--- config.mk ---
export PLATFORM = asap7
export DESIGN_NAME = jk_reg_bank_flat
export DESIGN_NICKNAME = d
export VERILOG_FILES = /design/src/rtl/jk_reg_bank_pkg.sv /design/src/rtl/jk_reg_bank_if.sv /design/src/rtl/jk_reg_bank_cell.sv /design/src/rtl/jk_reg_bank.sv /design/src/flat_wrapper.sv
export SDC_FILE = /design/constraint.sdc
export NUM_CORES = 1
export LEC_CHECK = 0
export ABC_AREA = 1
export BUFFER_PORTS_ARGS = -buffer_cell BUFx3_ASAP7_75t_R
export CAP_MARGIN = 25
export CORE_MARGIN = 2.5
export CORE_UTILIZATION = 50
export CORNER = TC
export DETAILED_ROUTE_END_ITERATION = 10
export HOLD_SLACK_MARGIN = 12.0
export PLACE_DENSITY = 0.8
export SYNTH_ARGS = -nofsm -noshare
export SYNTH_HDL_FRONTEND = slang
export SYNTH_HIERARCHICAL = 1
export SYNTH_MINIMUM_KEEP_SIZE = 0
export SYNTH_SLANG_ARGS = --single-unit
--- constraint.sdc ---
# times in ps, capacitances in fF
create_clock -name clk -period 455 [get_ports clk]
set_input_delay 22.75 -clock clk [delete_from_list [all_inputs] [get_ports clk]]
set_output_delay 22.75 -clock clk [all_outputs]
set_load 1 [all_outputs]
--- src/rtl/jk_reg_bank_pkg.sv ---
// Shared constants for the JK register bank: mode select and per-cell JK codes.
package jk_reg_pkg;
  localparam logic [1:0] MODE_JK   = 2'b00;
  localparam logic [1:0] MODE_UP   = 2'b01;
  localparam logic [1:0] MODE_DOWN = 2'b10;
  localparam logic [1:0] MODE_LOAD = 2'b11;

  // {J,K} codes for one cell
  localparam logic [1:0] JK_HOLD = 2'b00;
  localparam logic [1:0] JK_CLR  = 2'b01;
  localparam logic [1:0] JK_SET  = 2'b10;
  localparam logic [1:0] JK_TGL  = 2'b11;
endpackage

--- src/rtl/jk_reg_bank_if.sv ---
// Control/data bundle of the JK register bank; master drives en/mode/jk.
interface jk_reg_bank_if #(parameter int WIDTH = 4);
  logic               en;
  logic [1:0]         mode;
  logic [2*WIDTH-1:0] jk;
  logic [WIDTH-1:0]   q;
  logic [WIDTH-1:0]   qbar;
  logic               tc;

  modport master (output en, mode, jk, input q, qbar, tc);
  modport slave  (input en, mode, jk, output q, qbar, tc);
endinterface

--- src/rtl/jk_reg_bank_cell.sv ---
// Single JK flip-flop with synchronous active-high clear and clock enable.
module jk_cell
  import jk_reg_pkg::*;
(
  input  logic clk,
  input  logic rst,
  input  logic en,
  input  logic j,
  input  logic k,
  output logic q
);

  // JK next-state: hold / clear / set / toggle
  always_ff @(posedge clk) begin
    if (rst) q <= 1'b0;
    else if (en) begin
      case ({j, k})
        JK_CLR:  q <= 1'b0;
        JK_SET:  q <= 1'b1;
        JK_TGL:  q <= ~q;
        default: q <= q;
      endcase
    end
  end

endmodule

--- src/rtl/jk_reg_bank.sv ---
// WIDTH-bit bank of JK cells with JK / up-count / down-count / load modes.
// Optional macro JK_REG_BANK_SAT_EN makes the counters saturate instead of wrap.
module jk_reg_bank
  import jk_reg_pkg::*;
#(
  parameter int WIDTH = 4
) (
  input  logic          clk,
  input  logic          rst,
  jk_reg_bank_if.slave  bus
);

  logic [WIDTH-1:0] j_s, k_s, q_s;
  logic [WIDTH:0]   ones_pfx, zeros_pfx;
  logic             up_end, dn_end, tc_q;

  // prefix all-ones / all-zeros of q[i-1:0]; bit i of each is cell i's toggle condition
  always_comb begin
    ones_pfx     = '0;
    zeros_pfx    = '0;
    ones_pfx[0]  = 1'b1;
    zeros_pfx[0] = 1'b1;
    for (int i = 0; i < WIDTH; i++) begin
      ones_pfx[i+1]  = ones_pfx[i]  &  q_s[i];
      zeros_pfx[i+1] = zeros_pfx[i] & ~q_s[i];
    end
  end

  assign up_end = ones_pfx[WIDTH];
  assign dn_end = zeros_pfx[WIDTH];

  // per-cell J/K steering; count modes never look at jk so X there cannot reach q
  always_comb begin
    j_s = '0;
    k_s = '0;
    case (bus.mode)
      MODE_JK: begin
        for (int i = 0; i < WIDTH; i++) begin
          j_s[i] = bus.jk[2*i+1];
          k_s[i] = bus.jk[2*i];
        end
      end
      MODE_UP: begin
`ifdef JK_REG_BANK_SAT_EN
        j_s = up_end ? '0 : ones_pfx[WIDTH-1:0];
`else
        j_s = ones_pfx[WIDTH-1:0];
`endif
        k_s = j_s;
      end
      MODE_DOWN: begin
`ifdef JK_REG_BANK_SAT_EN
        j_s = dn_end ? '0 : zeros_pfx[WIDTH-1:0];
`else
        j_s = zeros_pfx[WIDTH-1:0];
`endif
        k_s = j_s;
      end
      default: begin
        for (int i = 0; i < WIDTH; i++) begin
          j_s[i] =  bus.jk[2*i+1];
          k_s[i] = ~bus.jk[2*i+1];
        end
      end
    endcase
  end

  // terminal count: one-cycle pulse on wrap (or every saturated cycle in the SAT build)
  always_ff @(posedge clk) begin
    if (rst)          tc_q <= 1'b0;
    else if (!bus.en) tc_q <= 1'b0;
    else              tc_q <= ((bus.mode == MODE_UP)   && up_end) ||
                              ((bus.mode == MODE_DOWN) && dn_end);
  end

  for (genvar g = 0; g < WIDTH; g++) begin : g_cell
    jk_cell u_cell (
      .clk (clk),
      .rst (rst),
      .en  (bus.en),
      .j   (j_s[g]),
      .k   (k_s[g]),
      .q   (q_s[g])
    );
  end

  assign bus.q    = q_s;
  assign bus.qbar = ~q_s;
  assign bus.tc   = tc_q;

endmodule

--- src/flat_wrapper.sv ---
// flat-port wrapper written by rule: the top's interface ports become plain ports
module jk_reg_bank_flat import jk_reg_pkg::*;
#(
  parameter int WIDTH = 4
)
  (clk, rst, bus_en, bus_mode, bus_jk, bus_q, bus_qbar, bus_tc);
  jk_reg_bank_if #(.WIDTH(WIDTH)) bus_i ();
  input  logic clk;
  input  logic rst;
  input wire logic [$bits(bus_i.en)-1:0] bus_en;
  input wire logic [$bits(bus_i.mode)-1:0] bus_mode;
  input wire logic [$bits(bus_i.jk)-1:0] bus_jk;
  output wire logic [$bits(bus_i.q)-1:0] bus_q;
  output wire logic [$bits(bus_i.qbar)-1:0] bus_qbar;
  output wire logic [$bits(bus_i.tc)-1:0] bus_tc;
  assign bus_i.en = bus_en;
  assign bus_i.mode = bus_mode;
  assign bus_i.jk = bus_jk;
  assign bus_q = bus_i.q;
  assign bus_qbar = bus_i.qbar;
  assign bus_tc = bus_i.tc;
  jk_reg_bank #(.WIDTH(WIDTH)) u_core (.clk(clk), .rst(rst), .bus(bus_i));
endmodule
======== Word-level counts from Yosys, hierarchy flattened ========
Index checks and enable logic that the tools add are counted.
word-level totals
  output and inout port bits .............. 9
  bits in registers ....................... 5
cells by class
  eq/ne operators ......................... 14
  reduce and logical (&&, ||, !) cells .... 13
  mux-type cells .......................... 6
  bitwise gates (word level) .............. 16
operator list
  cell                                                             count
  2-bit == test, second input constant                             9
  1-bit one-hot mux with 3 select lines                            4
  4-bit one-hot mux with 3 select lines                            1
  3-bit nonzero test                                               4
  2-bit by 1-bit == test with 1-bit output, second input constant  5
  1-bit NOT                                                        9
  4-bit one-hot mux with 2 select lines                            1
  2-bit AND reduction                                              4
  1-bit bitwise AND                                                6
  4-bit NOT                                                        1
  1-bit logical AND                                                2
  2-bit zero test                                                  1
  2-bit OR reduction                                               1
  1-bit logical OR                                                 1

======== Logic depth before layout (Yosys ltp) ========
Gate-level depths: netlist of the first run.
  depth after elaboration ................. 7
  depth in mapped cells ................... 9
  depth with buffers taken out ............ 9

======== Modules after synthesis ========
Netlist of the first run, hierarchy kept.
modules (own cells, without submodules)
  module       area each (um2)  instances  seq. area each (um2)  cells an instance
  jk_reg_bank  4.549            1          0.292                 47
  jk_cell      0.889            4          0.292                 7

======== Worst setup path before layout of the first run ========
No wires, ideal clock.
  kind .................................... reg2reg
  start ................................... register u_core.g_cell[0].u_cell.q
  end ..................................... register u_core.g_cell[2].u_cell.q
  data required time ...................... 434.7 ps
  arrival time ............................ 193.1 ps
  path buffers ............................ 0
  setup slack ............................. 241.6 ps
  cell stages (with the launch flop) ...... 10
  library setup time ...................... 20.3 ps
  cells stage by stage .................... DFFHQNx1 -> INVx4 -> INVx3 -> NAND2x2 -> NOR2x2 -> AOI21x1 -> NAND2x1 -> NAND2x1 -> OAI21x1 -> NOR2x2
between the ends
  longest elaborated chain between the ends .. 6
RTL lines
  element                                                                    RTL line                source
  from (decl)                                                                jk_reg_bank_cell.sv:10  output logic q
  from (signal assigned)                                                     jk_reg_bank_cell.sv:20  JK_TGL: q <= ~q;
  from (signal assigned)                                                     jk_reg_bank_cell.sv:21  default: q <= q;
  1-bit NOT                                                                  jk_reg_bank.sv:25       zeros_pfx[i+1] = zeros_pfx[i] & ~q_s[i];
  1-bit bitwise AND                                                          jk_reg_bank.sv:25
  4-bit one-hot mux with 3 select lines *                                    jk_reg_bank.sv:36       case (bus.mode)
  net u_core.k_s[2]                                                          jk_reg_bank.sv:13       logic [WIDTH-1:0] j_s, k_s, q_s;
  2-bit == test or 2-bit by 1-bit == test with 1-bit output (tied branches)  jk_reg_bank_cell.sv:17  case ({j, k})
  3-bit nonzero test (no line)                                               -
  2-bit AND reduction (no line)                                              -
  to (signal assigned)                                                       jk_reg_bank_cell.sv:20
  to (signal assigned)                                                       jk_reg_bank_cell.sv:21
  to (decl)                                                                  jk_reg_bank_cell.sv:10
Mark *: on every way through the listed nets, which the timed path passes. The rest lies on a longest branch.
A chain may end at the register's enable or synchronous reset.

======== Worst setup path in the final report of the first run ========
Ends and elaborated chain as after synthesis.

==> metrics.yaml, run 1 <==
status:
  status: "finished clean"
worst_setup_path:
  regToRegSetupSlack_ps: 240
  crit_path_max_fanout: 5
  cpPeakStageDelay_ps: 64
  crit_type: "flip-flop to flip-flop"
  reg2regPathDepth: 9
  required_ps: 479
  r2r_start: "u_core/g_cell[0].u_cell/q"
  slowest_stage: "DFFHQNx1"
  r2r_end: "u_core/g_cell[2].u_cell/q"
  path_cells: "INVx4 -> INVx3 -> NAND2x2 -> NOR2x2 -> AOI21x1 -> NAND2x1 -> NAND2x1 -> OAI21x1 -> NOR2x2"
  start_kind: "flip-flop"
  arrival_ps: 239
  endpoint_kind: "flip-flop"
clock_tree:
  clk_pin_slew_worst_paths_ps: 13
  cts.sinks: 5
  cts_root_buffer: "BUFx2"
  cts_setup_buffers: 0
  clk_path_buf_depth: 2
  insertion_delay_ps: 36
  cts_buffers: 3
  htree_levels: 1
  cts_tree: "built"
  hold_buffers: 0
  cts-resized-gates: 0
sta:
  fin_skew_ps: 1.11
  fin_crit_sh: 0.472
  max_freq_ghz: 4.66
  rsz0062_at_grt: "false"
  drv_slew: 0
  hold_ws_ps: 16.1
  max_slew_margin: 0.862
  worst_pin_slew_ps: 44.1
  setup_violations: 0
  hold_violations: 0
  finalSetupTns_ps: 0
  post-route-min-period_ps: 215
finish:
  seq_area_um2: 1.46
  multiInputGateArea_um2: 5.34
  nNetsFinal: 114
  final_common_cell: "BUFx3"
  diodes: 0
  final_cell_mix: "BUFx3, INVx1, NAND2x1"
  post-route-util: 0.742
  fillerInstances: 98
  drive_above_1_share: 0.490
  area_growth_pct: 36.3
floorplan:
  fp-row-count: 14
  initial_utilization: 0.544
  fp.dieH_um: 9.03
  coreArea_um2: 14.9
  io_pins: 22
  die-area_um2: 81.5
  die_x_um: 9.03
global_route:
  grt_pass1_wl_um: 295
  grt_start_max_net_pins: 10
  gr-total-overflow: 0
  first_global_vias: 661
  track_usage: 0.0296
routing:
  viasPerCell: 4.89
  ant_nets: 0
  drt_first_pass_iters: 4
  vias: 626
  dr.first_iter.drc_count: 13
  wl_per_cell_um: 1.39
  drc: 0
  drt_wl_total_um: 178
flow_run:
  cap_viol_max_count: 0
pwr:
  power_uw: 54.4
  ir_worst_vdd_mv: 1.49
  p_leak_uw: 0.00902
  power_density_nw_per_um2: 4920
synthesis:
  synth_compound_area_frac: 0.300
  synth_fa_ha_area_frac: 0
  syn_area_um2: 8.11
  synth_seq_cells: 5
  synth-simple-area-share: 0.358
  synth.avg_cell_area_um2: 0.108
  synthCells: 75
  synth_xor_area_frac: 0
  yosysWarnings: 37
  synth_comb_area_leader: "simple AND/OR/NAND/NOR gates"
  ys_types: 15
  synth_fp_nets: 88
  yosysSeqAreaShare: 0.180
placed_design:
  hpwlAfterDp_um: 167
  portBuffers: 21
  place_congestion: 0.509
hold_path:
  worstHoldPathCells: 4
  hold_class: "input port to flip-flop"
  min_from: "rst"
  min_to: "u_core/g_cell[2].u_cell/q"
[state kept, by name (all words and copies together), names as in the netlist]
| signal | count |
|---|---|
| u_core/bus.tc | 1 |
| u_core/g_cell.u_cell/q | 4 |
[critical path: cells and delay by family (launching register included)]
| family | cells | cell delay, ps |
|---|---|---|
| AND/OR/NAND/NOR | 5 | 68 |
| flip-flops | 1 | 64 |
| AO/OA/AOI/OAI | 2 | 37 |
| buffers and inverters | 2 | 33 |
[cell families (layout without fill, tap and decap cells)]
kind of cell,after synthesis,in the layout
and+or+nand+nor,27,27
DFF,5,5
buffers and inverters,23,48
AOI/OAI and AO/OA,20,20
[Yosys cell counts]
| library cell | number | area share |
|---|---|---|
| NOR2x1 | 6 | 0.065 |
| INVx3 | 3 | 0.027 |
| AOI21x1 | 6 | 0.086 |
| AND2x2 | 1 | 0.011 |
| INVx2 | 3 | 0.022 |
| OAI21x1 | 9 | 0.13 |
| NAND2x2 | 3 | 0.054 |
| INVx1 | 13 | 0.070 |
| NOR2x2 | 5 | 0.090 |
| OA22x2 | 4 | 0.072 |
| DFFHQNx1 | 5 | 0.18 |
| NOR3x1 | 1 | 0.020 |
| OA21x2 | 1 | 0.013 |
| INVx4 | 4 | 0.043 |
| NAND2x1 | 11 | 0.12 |
[per-stage QoR]
stage / setup slack, ps / cells / instance area [µm²]
finish: 240 / 128 / 11.1
global route: 232 / 128 / 11.1
CTS: 241 / 128 / 11.1
detailed placement: 236 / 124 / 10.8
global placement: 240 / 124 / 10.8
floorplan: 242 / 75 / 8.11
[worst max path at each step]
stage	to	start	slack [ps]	depth (start not counted)
6_report	u_core/g_cell[2].u_cell/q	u_core/g_cell[0].u_cell/q	240	9
5_1_grt	u_core/g_cell[2].u_cell/q	u_core/g_cell[0].u_cell/q	232	9
4_1_cts	u_core/g_cell[3].u_cell/q	u_core/g_cell[0].u_cell/q	241	9
3_5_place_dp	u_core/g_cell[2].u_cell/q	u_core/g_cell[0].u_cell/q	236	9
3_3_place_gp	u_core/g_cell[2].u_cell/q	u_core/g_cell[1].u_cell/q	240	9
2_1_floorplan	u_core/g_cell[2].u_cell/q	u_core/g_cell[0].u_cell/q	242	9
[per-layer routing]
layer	vias to the layer above	GRT usage	wire length [µm]
M1	276	-	-
M2	307	0.0416	50
M3	28	0.0562	80
M4	15	0.0349	30
M5	0	0.0151	16
M6	0	0	0
M7	-	0	0
[final cells by class]
| type | count | share of cell area |
|---|---|---|
| tap | 28 | 0.0739 |
| sequential | 5 | 0.132 |
| inverter | 23 | 0.119 |
| multi-input combinational | 47 | 0.483 |
| clock buffer | 4 | 0.0264 |
| timing repair buffer | 21 | 0.166 |
[power by group]
part / internal (µW) / total (µW) / switching (µW)
Clock: 8.79 / 14.3 / 5.52
Sequential: 14.6 / 16.0 / 1.37
Combinational: 10.4 / 24.1 / 13.7
(Power assumes the default switching activity.)
==> run 2: changes to the inputs <==
Settings changed: ABC_AREA 1 to 0, CORE_UTILIZATION 50 to 43, PLACE_DENSITY 0.8 to 0.75.
Clock period 455 ps to 178 ps, I/O delays scaled along.
==> run 2 against run 1 <==
Compared with the run above:
- the flow now finishes with violations (negative setup slack)
- synthesized area decreased by 10%
- largest cell class unchanged
- clock-buffer cell count unchanged
- critical path depth decreased by 3
- worst hold slack got worse by 0.29 ps
- cell count increased by 9.4%
- die area increased by 1.8%
- sequential power increased by 140%
- maximum frequency decreased by 0.97%
- highest routed layer unchanged
- utilization increased by 4.9 points
- synthesized cell count decreased by 4.0%
- combinational power increased to 2.9 times the previous value
- via count increased by 27%
==> metrics.yaml, run 2 <==
sta:
  fin_crit_sh: 1.22  # +0.746
  hold_ws_ps: 15.8  # -0.285 ps
  fin_skew_ps: 1.45  # +0.342 ps
  worst_pin_slew_ps: 30.8  # -13.3 ps
  max_freq_ghz: 4.61  # -0.97%
  post-route-min-period_ps: 217  # +2.11 ps
  fin_ws_ps: -38.8  # -279 ps
  rsz0062_at_grt: "true"
  setup_violations: 4  # +4
  drv_slew: 0  # unchanged
  max_slew_margin: 0.904  # +0.0414
  hold_violations: 0  # unchanged
synthesis:
  synth.most_common_cell: "INVx1"
  ys_types: 21  # +6
  synthCells: 72  # -4.0%
  synth_fp_nets: 85  # -3.4%
  synth-main-ff-cell: "DFFHQNx1"
  synth_common_cells: "INVx1, AOI21x1, OA21x2"
  synth_top_area_share: 0.201  # +0.0209
  syn_area_um2: 7.26  # -10%
  async_flop_share: 0  # unchanged
  yosysTopAreaCell: "DFFHQNx1"
  yosysSeqAreaShare: 0.201  # +0.0209
  synth_seq_cells: 5  # unchanged
  yosysWarnings: 37  # unchanged
  ys_top_cells_by_area: "DFFHQNx1, AOI21x1, INVx1"
  synth.avg_cell_area_um2: 0.101  # -6.7%
pwr:
  power_density_nw_per_um2: 12100  # +150%
  p_clk_frac: 0.255  # -0.008
  switching_share: 0.316  # -0.0616
  power.switching_uw: 46.1  # +120%
  p_seq_frac: 0.265  # -0.029
  p_comb_frac: 0.481  # +0.038
  p_leak_uw: 0.0119  # +32%
  ir_worst_vdd_mv: 2.99  # +100%
  intPower_uw: 99.8  # +190%
routing:
  dr.first_iter.drc_count: 40  # +27
  viasPerCell: 5.66  # +16%
  drt_wl_total_um: 219  # +23%
  drc: 0  # unchanged
  wl_per_cell_um: 1.56  # +12%
  drt_first_pass_iters: 3  # -1
  vias: 792  # +27%
  ant_nets: 0  # unchanged
floorplan:
  die_x_um: 9.11  # +0.92%
  die-area_um2: 83.0  # +1.8%
  io_pins: 22  # unchanged
  fp.dieH_um: 9.11  # +0.92%
  fp-row-count: 14  # unchanged
  initial_utilization: 0.474  # -0.0697
  coreArea_um2: 15.3  # +2.7%
clock_tree:
  insertion_delay_ps: 36  # about the same
  cts.sinks: 5  # unchanged
  cts_tree: "built"
  cts_buffers: 3  # unchanged
  htree_levels: 1  # unchanged
  clk_pin_slew_worst_paths_ps: 13  # about the same
  cts_root_buffer: "BUFx2"
  clk_path_buf_depth: 2  # unchanged
flow_run:
  cap_viol_max_count: 0  # unchanged
finish:
  diodes: 0  # unchanged
  final_cell_mix: "BUFx3, INVx1, AOI21x1"
  largest_reg_flops: 4  # unchanged
  drive_above_1_share: 0.527  # +0.0368
  final_common_cell: "BUFx3"
  nNetsFinal: 126  # +11%
  largest-register: "u_core/g_cell.u_cell/q"
  area_growth_pct: 66.7
status:
  status: "finished with violations"
  violations: "negative setup slack"
worst_setup_path:
  crit_type: "flip-flop to flip-flop"
  start_kind: "flip-flop"
  endpoint_kind: "flip-flop"
  crit_path_max_fanout: 3  # -2
  required_ps: 203  # -276 ps
  arrival_ps: 242  # +3 ps
placed_design:
  place_congestion: 0.495  # -2.6%
  pre_cts_slack_ps: -42.4  # -278 ps
  hpwlAfterDp_um: 184  # +10%
  portBuffers: 21  # unchanged
global_route:
  gr-total-overflow: 0  # unchanged
  first_global_vias: 802  # +21%
  grt_start_max_net_pins: 14  # +4
  track_usage: 0.0334  # +0.00377
  grt_pass1_wl_um: 349  # +18%
hold_path:
  hold_class: "input port to flip-flop"
[run 2: cell types whose count changed after synthesis, moves of 5 or more]
| cell | change |
|---|---|
| OAI21x1 | -7 |
| OA21x2 | +5 |
| NAND2x1 | -11 |
| NOR2x2 | -5 |
| AO21x1 | +5 |
| INVx1 | +6 |
[run 2: kinds of logic (layout without fill, tap and decap cells)]
family	count (synthesis)	count (layout)	synth area share
AO/OA/AOI/OAI	30	30	0.462
AND/OR/NAND/NOR	13	13	0.165
flip-flops	5	5	0.201
buffers and inverters	23	63	0.155
adder cells (fa/ha/maj)	1	1	0.0181
[run 2: per-stage QoR]
stage / total power [µW] / cell area (µm²) / utilization / setup TNS, ps / cells
final: 146 / 12.1 / 0.790 / -104 / 140
after global routing: 150 / 12.1 / 0.790 / -129 / 140
after CTS: 145 / 12.1 / 0.789 / -107 / 141
after detailed placement: 105 / 11.4 / 0.744 / -111 / 134
after global placement: 105 / 11.4 / 0.744 / -102 / 134
after floorplan: 73.8 / 7.39 / - / -115 / 72
[run 2: worst max-delay path, cell delays in order (launching register included)]
cell      delay (ps)
DFFHQNx1          58
INVx2             16
OR3x1             34
OA211x2           39
AOI21x1           13
AND3x1            24
OA21x2            21
[run 2: layout make-up]
type                            instances  area [µm²]
Multi-Input combinational cell         44        4.78
Sequential cell                         5        1.46
Inverter                               21        1.04
Timing Repair Buffer                   38        3.72
Fill cell                              85        3.21
Tap cell                               28       0.816
Clock buffer                            4       0.292
[run 2: power by group through the flow]
stage	clock (µW)	sequential, µW	combinational, µW
after global routing	38.5	38.8	73.2
after detailed placement	0	39.5	65.8
after CTS	36.9	38.7	70.0
after global placement	0	39.4	65.2
final	37.2	38.6	70.1
after floorplan	0	40.3	33.5
[run 2: layer usage]
layer | GRT usage | routed length [µm] | up-vias
M1 | - | - | 327
M3 | 0.0713 | 113 | 33
M5 | 0.0113 | 15 | 0
M6 | 0 | 0 | 0
M2 | 0.0584 | 73 | 414
M4 | 0.0208 | 16 | 18
M7 | 0 | 0 | -
[run 2: repair_timing]
action	4_1_cts	5_1_grt
setup buffers	2	1
endpoints found under the hold margin	4	0
setup endpoints to repair	4	6
pin swaps	10	2
resized for setup	5	3
hold buffers	1	0
[run 2: worst paths after layout]
path	slack [ps]	cells after the start	startpoint	end
max	-39	6	u_core/g_cell[0].u_cell/q	u_core/g_cell[2].u_cell/q
min	16	3	bus_en	u_core/g_cell[1].u_cell/q
max reg2reg	-39	6	u_core/g_cell[0].u_cell/q	u_core/g_cell[2].u_cell/q
min reg2reg	89	3	u_core/g_cell[3].u_cell/q	u_core/g_cell[3].u_cell/q
